<file path="config.mk">
export PLATFORM = ihp-sg13g2
export DESIGN_NAME = regfile_rename_ckpt_flat
export DESIGN_NICKNAME = d
export VERILOG_FILES = /design/src/rtl/regfile_rename_ckpt_pkg.sv /design/src/rtl/regfile_rename_ckpt_if.sv /design/src/rtl/regfile_rename_ckpt_buf.sv /design/src/rtl/regfile_rename_ckpt.sv /design/src/flat_wrapper.sv
export SDC_FILE = /design/constraint.sdc
export NUM_CORES = 2
export LEC_CHECK = 0
export BUFFER_PORTS_ARGS = -buffer_cell sg13g2_buf_2
export CAP_MARGIN = 20
export CORE_MARGIN = 20
export CORE_UTILIZATION = 56
export CTS_BUF_LIST = sg13g2_buf_2
export DETAILED_ROUTE_END_ITERATION = 7
export PLACE_DENSITY = 0.82
export SYNTH_ARGS = -nofsm -noshare
export SYNTH_HDL_FRONTEND = slang
export SYNTH_HIERARCHICAL = 1
export SYNTH_SLANG_ARGS = --single-unit
</file>
<file path="constraint.sdc">
create_clock -name clk_in -period 3.7 [get_ports clk_in]
set_input_delay 0.555 -clock clk_in [delete_from_list [all_inputs] [get_ports clk_in]]
set_output_delay 0.555 -clock clk_in [all_outputs]
set_load 0.01 [all_outputs]
</file>
<file path="src/rtl/regfile_rename_ckpt_pkg.sv">
// rtl/regfile_rename_ckpt_pkg.sv - shared widths and constants for the rename register file
package regfile_rename_ckpt_pkg;

    localparam int REGFILE_WIDTH = 5;
    localparam int ROB_WIDTH     = 4;
    localparam int CKPT_WIDTH    = 2;

    localparam logic [REGFILE_WIDTH-1:0] ZERO_REGFILE = '0;
    localparam logic [ROB_WIDTH-1:0]     ZERO_ROB     = '0;

    localparam logic BUSY = 1'b1;
    localparam logic FREE = 1'b0;

endpackage

</file>
<file path="src/rtl/regfile_rename_ckpt_if.sv">
// rtl/regfile_rename_ckpt_if.sv - issue/commit/read bundle between pipeline and register file
interface regfile_rename_ckpt_if #(
    parameter int NREG   = 32,
    parameter int DATA_W = 32,
    parameter int ROB_W  = 4,
    parameter int NREAD  = 2,
    parameter int NCKPT  = 4
);
    localparam int AW = $clog2(NREG);
    localparam int CW = $clog2(NCKPT);

    logic                               flush_in;
    logic                               issue_en_in;
    logic [AW-1:0]                      issue_rd_in;
    logic [ROB_W-1:0]                   issue_tag_in;
    logic                               snap_en_in;
    logic [CW-1:0]                      ckpt_id_out;
    logic                               ckpt_full_out;
    logic                               commit_en_in;
    logic [AW-1:0]                      commit_rd_in;
    logic [ROB_W-1:0]                   commit_tag_in;
    logic [DATA_W-1:0]                  commit_data_in;
    logic                               release_in;
    logic                               restore_en_in;
    logic [CW-1:0]                      restore_id_in;
    logic [NREAD-1:0]                   rd_en_in;
    logic [NREAD-1:0][AW-1:0]           rd_addr_in;
    logic [NREAD-1:0][DATA_W-1:0]       rd_data_out;
    logic [NREAD-1:0]                   rd_rdy_out;
    logic [NREAD-1:0][ROB_W-1:0]        rd_tag_out;

    modport master (
        output flush_in, issue_en_in, issue_rd_in, issue_tag_in, snap_en_in,
        output commit_en_in, commit_rd_in, commit_tag_in, commit_data_in,
        output release_in, restore_en_in, restore_id_in, rd_en_in, rd_addr_in,
        input  ckpt_id_out, ckpt_full_out, rd_data_out, rd_rdy_out, rd_tag_out
    );

    modport slave (
        input  flush_in, issue_en_in, issue_rd_in, issue_tag_in, snap_en_in,
        input  commit_en_in, commit_rd_in, commit_tag_in, commit_data_in,
        input  release_in, restore_en_in, restore_id_in, rd_en_in, rd_addr_in,
        output ckpt_id_out, ckpt_full_out, rd_data_out, rd_rdy_out, rd_tag_out
    );

endinterface

</file>
<file path="src/rtl/regfile_rename_ckpt_buf.sv">
// rtl/regfile_rename_ckpt_buf.sv - circular buffer of busy/tag map snapshots with commit clearing
module rename_ckpt_buf
    import regfile_rename_ckpt_pkg::*;
#(
    parameter int NREG  = 32,
    parameter int ROB_W = 4,
    parameter int NCKPT = 4
) (
    input  logic                              clk_i,
    input  logic                              rst_i,
    input  logic                              rdy_i,
    input  logic                              flush_i,
    input  logic                              commit_en_i,
    input  logic [$clog2(NREG)-1:0]           commit_rd_i,
    input  logic [ROB_W-1:0]                  commit_tag_i,
    input  logic                              push_i,
    input  logic [NREG-1:0]                   push_busy_i,
    input  logic [NREG-1:0][ROB_W-1:0]        push_tag_i,
    input  logic                              release_i,
    input  logic                              restore_en_i,
    input  logic [$clog2(NCKPT)-1:0]          restore_id_i,
    output logic [NREG-1:0]                   restore_busy_o,
    output logic [NREG-1:0][ROB_W-1:0]        restore_tag_o,
    output logic [$clog2(NCKPT)-1:0]          tail_o,
    output logic                              full_o
);
    localparam int CW = $clog2(NCKPT);

    logic [NCKPT-1:0][NREG-1:0]             slot_busy_q, slot_busy_d;
    logic [NCKPT-1:0][NREG-1:0][ROB_W-1:0]  slot_tag_q, slot_tag_d;
    logic [CW-1:0]                          head_q, head_d;
    logic [CW-1:0]                          tail_q, tail_d;
    logic [CW:0]                            count_q, count_d;
    logic [CW-1:0]                          slot_off;
    logic [CW-1:0]                          restore_dist;
    logic                                   pop;

    always_comb begin
        slot_busy_d  = slot_busy_q;
        slot_tag_d   = slot_tag_q;
        head_d       = head_q;
        tail_d       = tail_q;
        count_d      = count_q;
        slot_off     = '0;
        restore_dist = restore_id_i - head_q;
        pop          = release_i && (count_q != '0);

        // A retiring producer frees the register in every live snapshot that still waits on it.
        for (int i = 0; i < NCKPT; i++) begin
            slot_off = CW'(i) - head_q;
            if (({1'b0, slot_off} < count_q) && commit_en_i &&
                (slot_tag_q[i][commit_rd_i] == commit_tag_i)) begin
                slot_busy_d[i][commit_rd_i] = FREE;
            end
        end

        if (push_i) begin
            slot_busy_d[tail_q] = push_busy_i;
            slot_tag_d[tail_q]  = push_tag_i;
        end

        if (flush_i) begin
            head_d  = '0;
            tail_d  = '0;
            count_d = '0;
        end else if (restore_en_i) begin
            head_d  = head_q + CW'(pop);
            tail_d  = restore_id_i + CW'(1);
            count_d = {1'b0, restore_dist} + (CW+1)'(1) - (CW+1)'(pop);
        end else begin
            head_d  = head_q + CW'(pop);
            tail_d  = tail_q + CW'(push_i);
            count_d = count_q + (CW+1)'(push_i) - (CW+1)'(pop);
        end
    end

    always_ff @(posedge clk_i) begin
        if (rst_i) begin
            slot_busy_q <= '0;
            slot_tag_q  <= '0;
            head_q      <= '0;
            tail_q      <= '0;
            count_q     <= '0;
        end else if (rdy_i) begin
            slot_busy_q <= slot_busy_d;
            slot_tag_q  <= slot_tag_d;
            head_q      <= head_d;
            tail_q      <= tail_d;
            count_q     <= count_d;
        end
    end

    assign restore_busy_o = slot_busy_q[restore_id_i];
    assign restore_tag_o  = slot_tag_q[restore_id_i];
    assign tail_o         = tail_q;
    assign full_o         = (count_q == (CW+1)'(NCKPT));

endmodule

</file>
<file path="src/rtl/regfile_rename_ckpt.sv">
// rtl/regfile_rename_ckpt.sv - architectural register file with rename tags and branch checkpoints
module regfile_rename_ckpt
    import regfile_rename_ckpt_pkg::*;
#(
    parameter int NREG   = 1 << REGFILE_WIDTH,
    parameter int DATA_W = 32,
    parameter int ROB_W  = ROB_WIDTH,
    parameter int NREAD  = 2,
    parameter int NCKPT  = 1 << CKPT_WIDTH
) (
    input  logic                 clk_in,
    input  logic                 rst_in,
    input  logic                 rdy_in,
    regfile_rename_ckpt_if.slave bus
);
    localparam int CW = $clog2(NCKPT);

    logic [DATA_W-1:0]              data_q [NREG];
    logic [NREG-1:0]                busy_q, busy_d, busy_c, busy_i, busy_r;
    logic [NREG-1:0][ROB_W-1:0]     tag_q, tag_d, tag_c, tag_i;
    logic [NREG-1:0]                ckpt_busy;
    logic [NREG-1:0][ROB_W-1:0]     ckpt_tag;
    logic                           commit_wr, issue_wr, snap_push, restore_go, ckpt_full;
    logic [CW-1:0]                  ckpt_tail;
    logic [NREAD-1:0][DATA_W-1:0]   rd_data;
    logic [NREAD-1:0]               rd_rdy;
    logic [NREAD-1:0][ROB_W-1:0]    rd_tag;

    always_comb begin
        commit_wr  = bus.commit_en_in && (bus.commit_rd_in != ZERO_REGFILE);
        issue_wr   = bus.issue_en_in && (bus.issue_rd_in != ZERO_REGFILE);
        restore_go = bus.restore_en_in && !bus.flush_in;
        snap_push  = bus.snap_en_in && !ckpt_full && !bus.flush_in && !bus.restore_en_in;

        busy_c = busy_q;
        tag_c  = tag_q;
        if (commit_wr && (tag_q[bus.commit_rd_in] == bus.commit_tag_in)) begin
            busy_c[bus.commit_rd_in] = FREE;
        end

        // Issue lands after the commit clear so a same-cycle rename of that rd stays busy.
        busy_i = busy_c;
        tag_i  = tag_c;
        if (issue_wr) begin
            busy_i[bus.issue_rd_in] = BUSY;
            tag_i[bus.issue_rd_in]  = bus.issue_tag_in;
        end

        busy_r = ckpt_busy;
        if (commit_wr && (ckpt_tag[bus.commit_rd_in] == bus.commit_tag_in)) begin
            busy_r[bus.commit_rd_in] = FREE;
        end

        if (bus.flush_in) begin
            busy_d = '0;
            tag_d  = tag_c;
        end else if (restore_go) begin
            busy_d = busy_r;
            tag_d  = ckpt_tag;
        end else begin
            busy_d = busy_i;
            tag_d  = tag_i;
        end
    end

    always_ff @(posedge clk_in) begin
        if (rst_in) begin
            busy_q <= '0;
            tag_q  <= '0;
            for (int i = 0; i < NREG; i++) begin
                data_q[i] <= '0;
            end
        end else if (rdy_in) begin
            busy_q <= busy_d;
            tag_q  <= tag_d;
            if (commit_wr) begin
                data_q[bus.commit_rd_in] <= bus.commit_data_in;
            end
        end
    end

    rename_ckpt_buf #(
        .NREG  (NREG),
        .ROB_W (ROB_W),
        .NCKPT (NCKPT)
    ) u_ckpt (
        .clk_i          (clk_in),
        .rst_i          (rst_in),
        .rdy_i          (rdy_in),
        .flush_i        (bus.flush_in),
        .commit_en_i    (commit_wr),
        .commit_rd_i    (bus.commit_rd_in),
        .commit_tag_i   (bus.commit_tag_in),
        .push_i         (snap_push),
        .push_busy_i    (busy_i),
        .push_tag_i     (tag_i),
        .release_i      (bus.release_in),
        .restore_en_i   (restore_go),
        .restore_id_i   (bus.restore_id_in),
        .restore_busy_o (ckpt_busy),
        .restore_tag_o  (ckpt_tag),
        .tail_o         (ckpt_tail),
        .full_o         (ckpt_full)
    );

    // Operand reads bypass a same-cycle commit only when it retires the current producer.
    always_comb begin
        rd_data = '0;
        rd_rdy  = '0;
        rd_tag  = '0;
        for (int p = 0; p < NREAD; p++) begin
            if (!rst_in && !bus.flush_in && bus.rd_en_in[p]) begin
                if (bus.rd_addr_in[p] == ZERO_REGFILE) begin
                    rd_rdy[p] = 1'b1;
                end else if (bus.commit_en_in && (bus.rd_addr_in[p] == bus.commit_rd_in) &&
                             (bus.commit_tag_in == tag_q[bus.rd_addr_in[p]])) begin
                    rd_data[p] = bus.commit_data_in;
                    rd_rdy[p]  = 1'b1;
                    rd_tag[p]  = ZERO_ROB;
                end else begin
                    rd_data[p] = data_q[bus.rd_addr_in[p]];
                    rd_rdy[p]  = !busy_q[bus.rd_addr_in[p]];
                    rd_tag[p]  = tag_q[bus.rd_addr_in[p]];
                end
            end
        end
    end

    assign bus.rd_data_out   = rd_data;
    assign bus.rd_rdy_out    = rd_rdy;
    assign bus.rd_tag_out    = rd_tag;
    assign bus.ckpt_id_out   = ckpt_tail;
    assign bus.ckpt_full_out = ckpt_full;

endmodule

</file>
<file path="src/flat_wrapper.sv">
// flat-port wrapper written by rule: the top's interface ports become plain ports
module regfile_rename_ckpt_flat import regfile_rename_ckpt_pkg::*;
#(
    parameter int NREG   = 1 << REGFILE_WIDTH,
    parameter int DATA_W = 32,
    parameter int ROB_W  = ROB_WIDTH,
    parameter int NREAD  = 2,
    parameter int NCKPT  = 1 << CKPT_WIDTH
)
  (clk_in, rst_in, rdy_in, bus_flush_in, bus_issue_en_in, bus_issue_rd_in, bus_issue_tag_in, bus_snap_en_in, bus_commit_en_in, bus_commit_rd_in, bus_commit_tag_in, bus_commit_data_in, bus_release_in, bus_restore_en_in, bus_restore_id_in, bus_rd_en_in, bus_rd_addr_in, bus_ckpt_id_out, bus_ckpt_full_out, bus_rd_data_out, bus_rd_rdy_out, bus_rd_tag_out);
  regfile_rename_ckpt_if #(.NREG(NREG), .DATA_W(DATA_W), .ROB_W(ROB_W), .NREAD(NREAD), .NCKPT(NCKPT)) bus_i ();
  input  logic clk_in;
  input  logic rst_in;
  input  logic rdy_in;
  input wire logic [$bits(bus_i.flush_in)-1:0] bus_flush_in;
  input wire logic [$bits(bus_i.issue_en_in)-1:0] bus_issue_en_in;
  input wire logic [$bits(bus_i.issue_rd_in)-1:0] bus_issue_rd_in;
  input wire logic [$bits(bus_i.issue_tag_in)-1:0] bus_issue_tag_in;
  input wire logic [$bits(bus_i.snap_en_in)-1:0] bus_snap_en_in;
  input wire logic [$bits(bus_i.commit_en_in)-1:0] bus_commit_en_in;
  input wire logic [$bits(bus_i.commit_rd_in)-1:0] bus_commit_rd_in;
  input wire logic [$bits(bus_i.commit_tag_in)-1:0] bus_commit_tag_in;
  input wire logic [$bits(bus_i.commit_data_in)-1:0] bus_commit_data_in;
  input wire logic [$bits(bus_i.release_in)-1:0] bus_release_in;
  input wire logic [$bits(bus_i.restore_en_in)-1:0] bus_restore_en_in;
  input wire logic [$bits(bus_i.restore_id_in)-1:0] bus_restore_id_in;
  input wire logic [$bits(bus_i.rd_en_in)-1:0] bus_rd_en_in;
  input wire logic [$bits(bus_i.rd_addr_in)-1:0] bus_rd_addr_in;
  output wire logic [$bits(bus_i.ckpt_id_out)-1:0] bus_ckpt_id_out;
  output wire logic [$bits(bus_i.ckpt_full_out)-1:0] bus_ckpt_full_out;
  output wire logic [$bits(bus_i.rd_data_out)-1:0] bus_rd_data_out;
  output wire logic [$bits(bus_i.rd_rdy_out)-1:0] bus_rd_rdy_out;
  output wire logic [$bits(bus_i.rd_tag_out)-1:0] bus_rd_tag_out;
  assign bus_i.flush_in = bus_flush_in;
  assign bus_i.issue_en_in = bus_issue_en_in;
  assign bus_i.issue_rd_in = bus_issue_rd_in;
  assign bus_i.issue_tag_in = bus_issue_tag_in;
  assign bus_i.snap_en_in = bus_snap_en_in;
  assign bus_i.commit_en_in = bus_commit_en_in;
  assign bus_i.commit_rd_in = bus_commit_rd_in;
  assign bus_i.commit_tag_in = bus_commit_tag_in;
  assign bus_i.commit_data_in = bus_commit_data_in;
  assign bus_i.release_in = bus_release_in;
  assign bus_i.restore_en_in = bus_restore_en_in;
  assign bus_i.restore_id_in = bus_restore_id_in;
  assign bus_i.rd_en_in = bus_rd_en_in;
  assign bus_i.rd_addr_in = bus_rd_addr_in;
  assign bus_ckpt_id_out = bus_i.ckpt_id_out;
  assign bus_ckpt_full_out = bus_i.ckpt_full_out;
  assign bus_rd_data_out = bus_i.rd_data_out;
  assign bus_rd_rdy_out = bus_i.rd_rdy_out;
  assign bus_rd_tag_out = bus_i.rd_tag_out;
  regfile_rename_ckpt #(.NREG(NREG), .DATA_W(DATA_W), .ROB_W(ROB_W), .NREAD(NREAD), .NCKPT(NCKPT)) u_core (.clk_in(clk_in), .rst_in(rst_in), .rdy_in(rdy_in), .bus(bus_i));
endmodule
</file>
==> reports/qor.yml <==
outcome:
  status: "complete, but fails checks"
  violations: "max-fanout violations"
final_layout:
  area.growth.synth_to_final_pct: 10.56
  insertedDiodeCount: 0
  final_cell_mix: "3329 x sg13g2_nand2_1, 1794 x sg13g2_tiehi, 1733 x sg13g2_dfrbpq_1"
  final_layout_size_suffix_gt1_share_pct: 8.070
  fin_nets: 14960
  mostFrequentLayoutCell: "sg13g2_nand2_1"
  finish.cell_count_without_fillers: 15170
worst_setup_path:
  setup.reg_to_reg.worst_slack_ns: 1.11
  required_arrival_time_at_the_worst_endpoint_ns: 3.14
  crit_type: "input port to output port"
  reg2reg_from: "u_core/u_ckpt/count_q[2]"
  crit-reg2reg-capture: "u_core/u_ckpt/slot_tag_q[285]"
  worst-r2r-cell-count: 12
  crit_path_max_fanout: 8
  worstSetupStartpointType: "input port"
  critPathArrivalTime_ns: 3.10
  end_kind: "output port"
power_and_ir_drop:
  power.leakage_nw: 9789
  power.net_switching_w: 0.007372
  power.density_nw_per_um2: 166.0
  power.share.sequential_pct: 68.9
  cellInternalPower_w: 0.03081
  power_frac_comb_pct: 8.9
  ir_drop_mv: 7.462
  swShare_pct: 19.30
  clock_power_share_pct: 22.2
floorplanning:
  die_y_um: 649.6
  row_count: 160
  fp.dieW_um: 649.6
  floorplan.tapcells: 0
  floorplan.die_area_um2: 422000
  ioPinCount: 150
  initial_utilization_pct: 56.49
  coreArea_um2: 368400
worst_hold_path:
  hold_crit_depth: 5
  min_to: "u_core/tag_c[36]"
  hold_path_class: "input port to register"
  min_from: "bus_restore_id_in[0]"
route:
  final_antenna_net_count: 0
  routed_len_inst_um: 35.30
  drc: 0
  metal3_length_um: 235000
  detail_route.wirelength.metal2_um: 239200
  drtPass1Iterations: 5
  drt_first_iter_violations: 9107
  wl_metal4_um: 56460
  total_via_count_in_the_routed_design: 103600
  vias_per_cell: 6.830
  wl_um: 535400
grt:
  grt_pass1_vias: 97480
  grt_pass1_wl_um: 772600
  grt.total_usage_pct: 15.51
  number_of_antenna_violations_at_the_first_check_in_global_routing: 5
  globalRouteOverflowTotal: 0
  maximum_number_of_pins_on_one_net_before_global_route_repair: 17
timing:
  maxClockFrequency_mhz: 273.7
  slew-limit-headroom_pct: 50.84
  report.final.hold_viol_count: 0
  grt_setup_unrepaired: "yes"
  finalMaxSlewViolations: 0
  skew_ns: 0.06862
  worst_pin_slew_ns: 1.233
  final-setup-viol-count: 0
  drv_fanout: 1
  worst_hold_slack_ns: 0.1957
  final.min_clock_period_ns: 3.654
  fin_crit_sh_pct: 98.75
place:
  hpwlAfterDp_um: 416100
  placed_cells: 14270
  number_of_port_buffers: 149
  gpl.final_weighted_congestion: 0.5831
clock_network:
  clk_root_buffer_cell: "sg13g2_buf_2"
  cts_made_buffers: 514
  cts.clk_slew.worst_paths_ns: 0.06
  cts_htree_levels: 6
  clkLatencyLatePin_ns: 1.03
  cts_sinks: 1794
  cts_buffer_depth: 4
  tritoncts_clock_tree: "done"
synth:
  synth_area_per_cell_um2: 17.43
  yosysWarnings: 5
  post_synth_instance_area_um2: 208100
  syn-instance-count: 11940
run:
  cap_violations: 0
## worst max-delay path, stage by stage
cell	delay, ns
sg13g2_buf_2	0.14
sg13g2_buf_4	0.21
sg13g2_nor2b_1	0.76
sg13g2_buf_2	0.39
sg13g2_buf_1	0.20
sg13g2_a22oi_1	0.11
sg13g2_inv_1	0.07
sg13g2_mux4_1	0.16
sg13g2_o21ai_1	0.14
sg13g2_nor2_1	0.11
sg13g2_mux2_1	0.13
sg13g2_buf_2	0.09
## cell type report
cell class / instances / area, um2
sequential: 1794 / 88000
clock inverter: 270 / 1546
timing repair buffer: 2169 / 18890
inverter: 99 / 540.7
fill: 17890 / 138300
clock buffer: 529 / 4799
multi-input combinational: 8512 / 103300
tie: 1794 / 13020
## registers in the layout (all words and copies together), names as in the netlist
register / flops
u_core/u_ckpt/slot_tag_q: 512
u_core/u_ckpt/slot_busy_q: 124
u_core/tag_c: 128
u_core/busy_q: 31
u_core/data_q: 992
u_core/u_ckpt/tail_o: 2
u_core/u_ckpt/count_q: 3
u_core/u_ckpt/head_q: 2
## power groups by stage
stage,Sequential (W),Combinational (W),Clock [W]
after floorplan,0.0267,0.00263,0
after global placement,0.0268,0.00317,0
after detailed placement,0.0268,0.00320,0
after CTS,0.0263,0.00324,0.00818
after global routing,0.0263,0.00356,0.00913
final,0.0263,0.00339,0.00848
## how the worst max path moves through the flow
stage,startpoint,end,slack [ns],depth (start not counted)
after global placement,bus_rd_addr_in[5],bus_rd_data_out[50],0.05,11
after global routing,u_core/tag_c[45],bus_rd_data_out[53],-0.26,11
final,bus_rd_addr_in[5],bus_rd_data_out[60],0.05,12
after CTS,u_core/tag_c[63],bus_rd_data_out[45],-0.01,11
after floorplan,bus_restore_id_in[0],u_core/busy_q[10],0.92,14
after detailed placement,bus_rd_addr_in[5],bus_rd_data_out[60],0.06,12
## per-layer routing
layer,up-vias,global-route usage (%),share of wire (%)
Metal5,-,0.3204,0.87
Metal4,311,1.768,11
Metal3,6546,24.83,44
Metal2,48450,36.25,45
Metal1,48280,-,-
## per-stage QoR
stage | total power (W) | setup WS [ns] | TNS [ns] | util, % | cell area (um2)
after floorplan | 0.02932 | 0.9165 | 0 | - | 221100
after global placement | 0.02994 | 0.04787 | 0 | 60.18 | 221700
after detailed placement | 0.02998 | 0.05555 | 0 | 60.18 | 221700
after CTS | 0.03775 | -0.009638 | -0.01021 | 62.13 | 228900
after global routing | 0.03898 | -0.2614 | -9.761 | 62.45 | 230100
final | 0.03819 | 0.04635 | 0 | 62.45 | 230100
## timing repair
action	4_1_cts	5_1_grt
setup buffers	1	27
pin swaps	1	11
cloned	0	0
gates resized for setup	27	105
endpoints found under the hold margin	521	97
hold buffers	45	29
endpoints found under the setup margin	56	73
Note: power is estimated with default switching activity, not from simulation.
